### config.mk
export PLATFORM = asap7
export DESIGN_NAME = switch_debounce
export DESIGN_NICKNAME = d
export VERILOG_FILES = /design/src/rtl/switch_debounce.sv
export SDC_FILE = /design/constraint.sdc
export NUM_CORES = 1
export LEC_CHECK = 0
export BUFFER_PORTS_ARGS = -buffer_cell BUFx2_ASAP7_75t_R
export CORE_ASPECT_RATIO = 1.1
export CORE_MARGIN = 2
export CORE_UTILIZATION = 59
export CORNER = TC
export CTS_CLUSTER_DIAMETER = 5
export DETAILED_ROUTE_END_ITERATION = 10
export HOLD_SLACK_MARGIN = 5.0
export PLACE_DENSITY = 0.8
export SLEW_MARGIN = 20
export SYNTH_ARGS = -nofsm -noshare
export SYNTH_HDL_FRONTEND = slang
export SYNTH_SLANG_ARGS = --single-unit
### constraint.sdc
# times in ps, capacitances in fF
create_clock -name HCLK -period 300 [get_ports HCLK]
set_clock_uncertainty 5 [all_clocks]
set_input_delay 0 -clock HCLK [delete_from_list [all_inputs] [get_ports HCLK]]
set_output_delay 0 -clock HCLK [all_outputs]
set_load 0.5 [all_outputs]
### src/rtl/switch_debounce.sv
// switch_debounce: synchronise and debounce active-low switch inputs into clean levels and one-cycle pulses
// Ports: HCLK clock; HRESET sync active-high reset; nSwitch_in raw active-low inputs;
//        Switch_level debounced active-high level; Switch_press/Switch_release one-cycle edge pulses;
//        Switch_long one-cycle long-press pulse (only when built with LONG_PRESS_EN, else constant 0).
module switch_debounce #(
    parameter int N_CH              = 4,
    parameter int DEBOUNCE_CYCLES   = 1024,
    parameter int LONG_PRESS_CYCLES = 65536
) (
    input  logic            HCLK,
    input  logic            HRESET,
    input  logic [N_CH-1:0] nSwitch_in,
    output logic [N_CH-1:0] Switch_level,
    output logic [N_CH-1:0] Switch_press,
    output logic [N_CH-1:0] Switch_release,
    output logic [N_CH-1:0] Switch_long
);
    localparam int CW = $clog2(DEBOUNCE_CYCLES + 1);
    localparam logic [CW-1:0] CNT_LAST = CW'(DEBOUNCE_CYCLES - 1);
    logic [N_CH-1:0] sync1_q, sync2_q, raw_p, stable_q, stable_d, press_q, rel_q;
    logic [N_CH-1:0][CW-1:0] cnt_q, cnt_d;
    assign raw_p = ~sync2_q;
    // A counter at its last value implies the previous sample mismatched, so the
    // current sample is either the confirmed new level or equal to the old one.
    always_comb begin
        stable_d = stable_q;
        cnt_d = cnt_q;
        for (int i = 0; i < N_CH; i++) begin
            stable_d[i] = (cnt_q[i] == CNT_LAST) ? raw_p[i] : stable_q[i];
            cnt_d[i] = (raw_p[i] == stable_q[i] || cnt_q[i] == CNT_LAST) ? '0 : cnt_q[i] + 1'b1;
        end
    end
    always_ff @(posedge HCLK) begin
        if (HRESET) begin
            sync1_q <= '1;
            sync2_q <= '1;
            stable_q <= '0;
            cnt_q <= '0;
            press_q <= '0;
            rel_q <= '0;
        end else begin
            sync1_q <= nSwitch_in;
            sync2_q <= sync1_q;
            stable_q <= stable_d;
            cnt_q <= cnt_d;
            press_q <= stable_d & ~stable_q;
            rel_q <= stable_q & ~stable_d;
        end
    end
    assign Switch_level = stable_q;
    assign Switch_press = press_q;
    assign Switch_release = rel_q;
`ifdef LONG_PRESS_EN
    localparam int LW = $clog2(LONG_PRESS_CYCLES + 1);
    localparam logic [LW-1:0] HOLD_MAX = LW'(LONG_PRESS_CYCLES);
    localparam logic [LW-1:0] HOLD_FIRE = LW'(LONG_PRESS_CYCLES - 1);
    logic [N_CH-1:0][LW-1:0] hold_q, hold_d;
    // Counting only while the level stays 1 across the edge keeps the counter at 0
    // in the press cycle and clears it in the release cycle.
    always_comb begin
        hold_d = hold_q;
        Switch_long = '0;
        for (int i = 0; i < N_CH; i++) begin
            hold_d[i] = !(stable_d[i] && stable_q[i]) ? '0 : (hold_q[i] == HOLD_MAX) ? hold_q[i] : hold_q[i] + 1'b1;
            Switch_long[i] = stable_q[i] && hold_q[i] == HOLD_FIRE;
        end
    end
    always_ff @(posedge HCLK) begin
        if (HRESET) hold_q <= '0;
        else hold_q <= hold_d;
    end
`else
    // The long-press length only matters with hold counters; any legal value (>= 1) makes this 0.
    assign Switch_long = {N_CH{LONG_PRESS_CYCLES < 1}};
`endif
endmodule

==> summary.txt, run 1 <==
Wire length on M3: 247 um
Placed instance area: 39.2 sq um
Largest cells by area after synthesis: DFFHQNx1 (51%), AND3x1 (6.8%), NAND2x1 (4.8%)
Outcome: completed
Later-pin clock latency in the skew report: 62 ps
N_diodes: 0
Mapped Cells: 252
Seq cells post-synth: 64
Die area: 140 sq um
GP Congestion: 0.533
Grt total ovfl: 0
Fmax: 3.64 GHz
Placeable Area: 57.9 sq um
Synthesis-to-layout area growth: 15.3%
Worst path cell trace: OR5x1 -> OR5x1 -> XOR2x2 -> AND2x2
H-tree levels: 3
# port buffers: 17
Fin. max-slew vios: 0
Final setup viols: 0
1st-iter DRT viols: 60
TritonCTS Sinks: 64
Final Hold Vio Count: 0
Req. time, crit path: 345 ps
Half-perimeter wire length after placement: 359 um
DR WL M4: 36 um
Layout cell share with drive strength beyond 1: 35.4%
Final min period: 274 ps
Global-route wire length before repair: 878 um
Commonest non-fill, non-tap cell in the layout: DFFHQNx1
Switching power: 0.0938 mW
Largest net degree at the start of global routing: 17
Worst slew margin: 66.3%
Vias: 2189
WHS: 18.6 ps
FP Rows: 29
Final instance area: 41.8 sq um
Final ANT Viol Nets: 0
Initial core utilization: 62.6%
Setup_tns: 0 ps
Int Power: 0.322 mW
Vias in the first global route: 2161
Synthesized cell area: 36.2 sq um
Root buffer cell: BUFx2
Comb power frac: 3.5%
CP max stage cell: DFFHQNx1
Commonest non-fill, non-tap cells in the layout: DFFHQNx1 (64), BUFx2 (45), AND3x1 (28)
Die X: 11.5 um
Top cell type by total area after synthesis: DFFHQNx1
TritonCTS clock tree: built
DRT Pass-1 Iters: 4
Syn_area_per_cell: 0.144 sq um
Worst path arrival time: 319 ps
Flop pwr share: 61.0%
P per Cell Area: 9940 mW/mm^2
Residual DRC count: 0
Via density per instance: 6.08
RSZ-0062 raised after global routing: no
Crit path capture type: register
Layout Nets: 304
Drt wl/cell: 1.40 um
M2 wire length: 207 um
# IOs: 22
Post-CTS Setup Inserts: 0
CP peak stage delay: 70 ps
Setup CP Type: register to register
Clock Power Share: 35.5%
Top cell type's share of synthesized area: 51.5%
Global Route Usage Sum: 4.71%
Peak VDD IR: 0.00240 V
Reg clk slew, reported paths: 33 ps
Synth cell types: 21
P_leak: 37.1 nW
Final period util: 91.5%
Worst setup SP type: register
Worst path most repeated cell: OR5x1
CTS buffer count: 9
Number of synthesis warnings: 1
Resize count post-CTS: 0
Final WL: 505 um
Max-Cap Viols: 0
Crit path max fanout: 7
Deepest clock path buffer count: 2
Worst Max-Slew Pin Slew: 108 ps
Hold Crit Class: input port to register
Switching Fraction: 22.6%
Die height: 12.2 um
Seq/Total Area, Yosys: 51.5%
per-layer routing:
layer / part of all wire (%) / GRT usage [%] / up-vias
M1: - / - / 938
M2: 41 / 9.20 / 1159
M3: 49 / 9.61 / 74
M4: 7.1 / 2.21 / 18
M5: 2.6 / 1.90 / 0
M6: 0 / 0 / 0
M7: 0 / 0 / -
power groups by stage:
stage / logic (mW) / clock network [mW] / registers [mW]
after global placement: 0.0104 / 0 / 0.265
after detailed placement: 0.0104 / 0 / 0.265
after CTS: 0.0142 / 0.149 / 0.253
after global routing: 0.0152 / 0.158 / 0.253
final: 0.0144 / 0.148 / 0.253
after floorplan: 0.00807 / 0 / 0.265
synth_stat cells:
cell type,count
OR2x2,13
AND5x1,2
INVx1,23
XOR2x2,10
OAI21x1,13
NOR2x1,7
NAND2x1,20
NOR3x1,1
OR4x1,9
AO21x2,2
OR3x1,12
AND4x1,3
AND3x1,28
DFFHQNx1,64
TIELOx1,1
AND2x2,13
XNOR2x2,6
OA211x2,7
OR5x1,8
AO21x1,1
BUFx2,9
per-stage QoR:
stage          std cells  total power, mW  setup slack, ps  util, %
6_report             360            0.415             25.6     72.2
5_1_grt              360            0.427             20.0     72.2
4_1_cts              360            0.416             27.2     72.2
3_5_place_dp         327            0.275             31.4     67.6
3_3_place_gp         327            0.275             35.3     67.6
2_1_floorplan        255            0.273             33.6        -
critical path, delay by kind of cell (launching register included):
family           cells  cell delay, ps
AND/OR/NAND/NOR      3             149
flip-flops           1              70
XOR/XNOR             1              38
layout make-up:
class	count	area (sq um)
well taps	58	1.69
fillers	292	16.1
flip-flops and latches	64	18.7
clock inverters	2	0.146
tie cells	4	0.175
multi-input cells	155	15.9
inverters	23	1.01
repair buffers	41	3.08
clock buffers	13	1.17
repair_timing:
action                                  4_1_cts  5_1_grt
endpoints found under the setup margin        0        0
hold buffers                                 18        0
endpoints found under the hold margin        19        0
flip-flops by register name (all words and copies together) (netlist names):
signal and flops:
Switch_level 4, Switch_release 4, sync2_q 4, cnt_q 44, Switch_press 4, sync1_q 4
cell families (layout without fill, tap and decap cells):
logic type,Yosys count,count (layout),synth area share [%]
buffers and inverters,32,79,4.59
DFF,64,64,51.5
xor gates and xnor gates,16,16,7.08
other,1,4,0.121
and+or+nand+nor,116,116,29.5
AOI/OAI and AO/OA,23,23,7.24
worst paths after layout:
path | from | endpoint | slack, ps | cells after the start
worst max-delay path | cnt_q[12] | cnt_q[20] | 26 | 4
worst min-delay path | nSwitch_in[2] | sync1_q[2] | 19 | 6
worst max register to register | cnt_q[12] | cnt_q[20] | 26 | 4
worst min register to register | sync1_q[2] | sync2_q[2] | 40 | 1
No activity file was read; power rests on OpenSTA's default activity.
==> inputs of run 2 (changes only) <==
ABC_AREA = 1   (was not set)
CORE_UTILIZATION = 60   (was 59)
PLACE_DENSITY = 0.81   (was 0.8)
SKIP_LAST_GASP = 1   (was not set)
==> run 2 against run 1 <==
Compared with the run above: fmax up 4.3%; combinational power about the same; sequential power about the same; sequential cell count unchanged; largest cell class is now multi-input combinational cells; highest routed layer unchanged.
==> summary.txt, run 2 <==
Outcome: completed
Synth cell types: 30 (+43%)
Commonest non-fill, non-tap cells in the layout: DFFHQNx1 (64), NOR2x1 (58), BUFx2 (48)
Deepest clock path buffer count: 2 (unchanged)
Top cell type's share of synthesized area: 45.4% (-6.1 points)
P_leak: 38.2 nW (+3.1%)
Placed instance area: 43.6 sq um (+11%)
Crit path max fanout: 9 (+2)
Seq/Total Area, Yosys: 45.4% (-6.1 points)
Comb power frac: 3.3% (-0.2 points)
Uppermost routed layer: M5
Peak VDD IR: 0.00246 V (+2.7%)
Max reg flops: 44 (unchanged)
Commonest non-fill, non-tap cell in the layout: DFFHQNx1
1st-iter DRT viols: 57 (-5.0%)
Mapped Cells: 291 (+15%)
Final WS setup: 37.0 ps (+11.4 ps)
Clock Power Share: 38.6% (+3.1 points)
Flop pwr share: 58.2% (-2.8 points)
Initial core utilization: 62.7% (+0.14 points)
# port buffers: 17 (unchanged)
Worst Max-Slew Pin Slew: 112 ps (+3.66 ps)
FP Rows: 31 (+6.9%)
Layout cell share with drive strength beyond 1: 31.9% (-3.6 points)
Die X: 11.9 um (+3.6%)
Req. time, crit path: 340 ps (-5 ps)
FF-to-FF path depth: 5 (+1)
Syn_area_per_cell: 0.141 sq um (-1.8%)
Largest net degree at the start of global routing: 16 (-1)
Hold Crit Class: input port to register
Die area: 151 sq um (+7.5%)
Half-perimeter wire length after placement: 362 um (+0.86%)
Setup_tns: 0 ps (unchanged)
Final Hold Vio Count: 0 (unchanged)
DR WL M4: 37 um (+2.8%)
Die height: 12.7 um (+3.8%)
Worst setup SP type: register
Final ANT Viol Nets: 0 (unchanged)
Final period util: 87.7% (-3.8 points)
Setup CP Type: register to register
Final min period: 263 ps (-11.4 ps)
Async SR Flop Fraction: 0% (unchanged)
P per Cell Area: 9350 mW/mm^2 (-5.9%)
Reg clk slew, reported paths: 32 ps (about the same)
Layout Nets: 341 (+12%)
Crit path capture type: register
Worst slew margin: 65.2% (-1.1 points)
R2r startpoint: cnt_q[22]
GP Congestion: 0.534 (+0.19%)
Drt wl/cell: 1.27 um (-9.5%)
Seq cells post-synth: 64 (unchanged)
WHS Endpoint: Switch_level[2]
Final setup viols: 0 (unchanged)
R2R setup slack: 37 ps (+11 ps)
Hold path depth: 6 (unchanged)
Most numerous cell in the Yosys netlist: DFFHQNx1
Via density per instance: 5.52 (-9.2%)
Number of synthesis warnings: 1 (unchanged)
Fin. max-slew vios: 0 (unchanged)
CTS buffer count: 9 (unchanged)
Vias: 2213 (+1.1%)
Pwr Total: 0.436 mW (+5.0%)
# IOs: 22 (unchanged)
Global Route Usage Sum: 4.53% (-0.17 points)
Post-CTS Setup Inserts: 0 (unchanged)
Dpl ws: 41.5 ps (+10.2 ps)
Switching power: 0.0951 mW (+1.4%)
Largest cells by area after synthesis: DFFHQNx1 (45%), NOR2x1 (12%), XOR2x2 (5.5%)
Placeable Area: 65.5 sq um (+13%)
Top cell type by total area after synthesis: DFFHQNx1
DRT Pass-1 Iters: 4 (unchanged)
Worst path arrival time: 303 ps (-16 ps)
Vias in the first global route: 2192 (+1.4%)
H-tree levels: 3 (unchanged)
N_diodes: 0 (unchanged)
TritonCTS Sinks: 64 (unchanged)
TritonCTS clock tree: built
Final instance area: 46.6 sq um (+12%)
Residual DRC count: 0 (unchanged)
Final WL: 509 um (+0.79%)
Global-route wire length before repair: 909 um (+3.5%)
M2 wire length: 211 um (+1.9%)
Synthesized cell area: 41.1 sq um (+13%)
RSZ-0062 raised after global routing: no
Switching Fraction: 21.8% (-0.78 points)
Wire length on M3: 242 um (-2.0%)
Min-delay src: HRESET
Root buffer cell: BUFx2
Synth cell count leaders: DFFHQNx1 (64), NOR2x1 (58), INVx1 (33)
Synthesis-to-layout area growth: 13.4%
Int Power: 0.341 mW (+6.0%)
Most used DFF post-synth: DFFHQNx1
Most flops, register: cnt_q
Grt total ovfl: 0 (unchanged)
Max-Cap Viols: 0 (unchanged)
Worst R2R End: cnt_q[31]
Later-pin clock latency in the skew report: 62 ps (about the same)
Fmax: 3.80 GHz (+4.3%)
run 2: cell count changes in the layout (fill, tap and decap cells not counted), sizes merged, moves of 5 or more:
cell	change
OR3	-7
OAI21	-6
OR4	-9
NOR3	+10
NOR2	+56
AND3	-21
OR5	-8
OA211	-6
OR2	-8
NAND2	+5
INV	+11
AOI21	+7
run 2: layout make-up:
cell class              instances  area (sq um)
clock inverters                 1        0.0729
repair buffers                 38          2.77
well taps                      62          1.81
fillers                       329          18.9
tie cells                       4         0.175
clock buffers                  14          1.46
flip-flops and latches         64          18.7
inverters                      35          1.57
multi-input cells             183          20.1
run 2: stage by stage:
step / util, % / std cells / hold WS (ps)
5_1_grt: 71.1 / 401 / 15.4
4_1_cts: 71.1 / 401 / 16.6
3_3_place_gp: 66.5 / 365 / 21.4
6_report: 71.1 / 401 / 20.9
3_5_place_dp: 66.5 / 365 / 21.4
2_1_floorplan: - / 294 / 5.12
run 2: power by group through the flow:
stage                     Sequential, mW  Clock (mW)  Combinational [mW]
after global routing               0.254       0.180              0.0151
after global placement             0.265           0             0.00966
final                              0.254       0.168              0.0143
after CTS                          0.254       0.170              0.0140
after detailed placement           0.265           0             0.00973
after floorplan                    0.265           0             0.00985
run 2: logic make-up (layout without fill, tap and decap cells):
family          Yosys count  after routing  share of synthesized area, %
xor+xnor                 22             22                          8.58
other cells               1              4                         0.106
buf+inv                  43             88                          5.57
compound gates           24             24                          6.42
flops                    64             64                          45.4
simple gates            137            137                          33.9
run 2: per-layer routing:
layer | global-route usage [%] | vias up
M1 | - | 975
M2 | 9.50 | 1164
M3 | 8.71 | 54
M4 | 2.32 | 20
M5 | 1.71 | 0
M6 | 0 | 0
M7 | 0 | -
run 2: worst max path at each step:
| stage | from | to | slack [ps] | depth (start not counted) |
|---|---|---|---|---|
| after CTS | cnt_q[22] | cnt_q[31] | 37 | 5 |
| final | cnt_q[22] | cnt_q[31] | 37 | 5 |
| after global routing | cnt_q[22] | cnt_q[31] | 25 | 5 |
| after detailed placement | cnt_q[22] | cnt_q[28] | 42 | 5 |
| after floorplan | cnt_q[22] | cnt_q[26] | 70 | 6 |
| after global placement | cnt_q[22] | cnt_q[28] | 45 | 5 |
run 2: critical path, stage by stage, from the launching register on:
cell	delay, ps
DFFHQNx1	69
NOR2x2	24
NAND2x1	32
NOR2x2	29
AO21x1	64
NOR3x1	21
run 2: repair_timing:
action / 4_1_cts / 5_1_grt
gates resized for setup: 0 / 0
hold buffers: 21 / 0
hold endpoints to repair: 23 / 0
==> inputs of run 3 (changes only) <==
clock period = 257 ps   (was 300 ps; I/O delays follow)
==> run 3 against run 2 <==
Compared with the run above: final cell count rose by 1.2%; combinational power increased by 21%; fmax is 9.9% higher; non-clock buffer count up 4; highest routed layer unchanged.
==> summary.txt, run 3 (same netlist as run 2, synthesis figures left out) <==
Outcome: completed
Final non-filler cell total: 406 (+1.2%)
H-tree levels: 3 (unchanged)
Vias in the first global route: 2209 (+0.78%)
Max-Cap Viols: 0 (unchanged)
Die area: 151 sq um (unchanged)
Die height: 12.7 um (unchanged)
Worst slew margin: 69.7% (+4.5 points)
Reg clk slew, reported paths: 32 ps (about the same)
N_diodes: 0 (unchanged)
Placed instance area: 44.0 sq um (+1.0%)
Worst setup path startpoint: cnt_q[22]
Hold_buf cts: 20 (-4.8%)
FP Rows: 31 (unchanged)
R2r startpoint: cnt_q[22]
Later-pin clock latency in the skew report: 61 ps (about the same)
RSZ-0062 raised after global routing: no
P per Cell Area: 10700 mW/mm^2 (+15%)
Max reg flops: 44 (unchanged)
Placed insts: 370 (+1.4%)
Global Route Usage Sum: 4.56% (+0.023 points)
TritonCTS Sinks: 64 (unchanged)
Worst setup SP type: register
Final min period: 239 ps (-23.7 ps)
Worst path cell trace: NOR2x2 -> NAND2x1 -> INVx1 -> NAND2x1 -> XNOR2x2 -> NOR2x1
Req. time, crit path: 300 ps (-40 ps)
Crit path max fanout: 4 (-5)
Placeable Area: 65.5 sq um (unchanged)
Largest net degree at the start of global routing: 12 (-4)
Synthesis-to-layout area growth: 14.3%
Setup CP Type: register to register
DRT Pass-1 Iters: 2 (-2)
CP peak stage delay: 69 ps (about the same)
Crit path capture type: register
Fmax: 4.18 GHz (+9.9%)
WHS: 11.4 ps (-9.56 ps)
Via density per instance: 5.47 (-0.83%)
Deepest clock path buffer count: 2 (unchanged)
Layout Nets: 345 (+1.2%)
Final Hold Vio Count: 0 (unchanged)
Final WL: 509 um (unchanged)
Residual DRC count: 0 (unchanged)
TritonCTS clock tree: built
Worst Max-Slew Pin Slew: 97.1 ps (-14.4 ps)
Most flops, register: cnt_q
Hold path depth: 7 (+1)
Commonest non-fill, non-tap cell in the layout: DFFHQNx1
# port buffers: 17 (unchanged)
Root buffer cell: BUFx2
Hold Crit Class: input port to register
Initial core utilization: 62.7% (unchanged)
Fin. max-slew vios: 0 (unchanged)
1st-iter DRT viols: 79 (+39%)
Setup_tns: 0 ps (unchanged)
# IOs: 22 (unchanged)
Global-route wire length before repair: 902 um (-0.77%)
CP max stage cell: DFFHQNx1
Worst path most repeated cell: NAND2x1
Delay-heaviest family, CP: simple AND/OR/NAND/NOR gates
P_leak: 38.9 nW (+1.7%)
R2R setup slack: 18 ps (-19 ps)
WHS Endpoint: cnt_q[7]
FF-to-FF path depth: 6 (+1)
Peak VDD IR: 0.00300 V (+22%)
Vias: 2222 (+0.41%)
Grt total ovfl: 0 (unchanged)
Die X: 11.9 um (unchanged)
Layout cell share with drive strength beyond 1: 32.8% (+0.99 points)
Final ANT Viol Nets: 0 (unchanged)
Final period util: 93.1% (+5.4 points)
Final instance area: 47.0 sq um (+0.75%)
Worst R2R End: cnt_q[28]
Resize count post-CTS: 0 (unchanged)
Min-delay src: HRESET
Worst path arrival time: 282 ps (-21 ps)
Drt wl/cell: 1.25 um (-1.2%)
Final setup viols: 0 (unchanged)
Post-CTS Setup Inserts: 0 (unchanged)
Half-perimeter wire length after placement: 358 um (-1.1%)
Worst Path Buf+Inv: 1 (+1)
Fill cell count: 316 (-4.0%)
GP Congestion: 0.532 (-0.39%)
CTS buffer count: 9 (unchanged)
Commonest non-fill, non-tap cells in the layout: DFFHQNx1 (64), NOR2x1 (58), BUFx2 (48)
## run 3: changes by cell type in the layout (fill, tap and decap cells not counted), sizes merged
cell,before,now
BUF,52,57
## run 3: where the power goes
part | switching, mW | total [mW] | internal [mW]
Sequential | 0.00195 | 0.296 | 0.294
Combinational | 0.00875 | 0.0173 | 0.00857
Clock | 0.101 | 0.191 | 0.0904
Total | 0.112 | 0.505 | 0.393
## run 3: cell type report
class	instances	area, sq um	area share, %
Clock buffer	15	1.44	3.07
Clock inverter	1	0.0729	0.155
Inverter	35	1.57	3.35
Multi-Input combinational cell	183	20.1	42.8
Sequential cell	64	18.7	39.7
Tap cell	62	1.81	3.85
Tie cell	4	0.175	0.372
Timing Repair Buffer	42	3.13	6.67
## run 3: per-layer routing
metal  share of wire, %  GRT usage, %  wire (um)  vias up
M7                    0             0          0        -
M6                    0             0          0        0
M5                  2.8          2.00         14        0
M4                  7.1          2.05         36       19
M3                   49          8.89        250       52
M2                   41          9.38        207     1167
M1                    -             -          -      984
## run 3: worst min-delay path: cells and delay by family
| family | cells | cell delay [ps] |
|---|---|---|
| AO/OA/AOI/OAI | 2 | 20 |
| buffers and inverters | 5 | 73 |
## run 3: worst max-delay path by stage
stage                end  slack, ps  depth (start not counted)
2_1_floorplan  cnt_q[26]         27                          6
3_3_place_gp   cnt_q[28]         24                          6
3_5_place_dp   cnt_q[28]         21                          6
4_1_cts        cnt_q[28]         18                          6
5_1_grt        cnt_q[42]         10                          6
6_report       cnt_q[28]         18                          6
## run 3: stage by stage
step	power, mW	setup slack, ps	utilization, %
2_1_floorplan	0.320	26.7	-
3_3_place_gp	0.321	24.3	67.1
3_5_place_dp	0.321	21.0	67.1
4_1_cts	0.507	17.7	71.7
5_1_grt	0.518	9.80	71.7
6_report	0.505	17.7	71.7
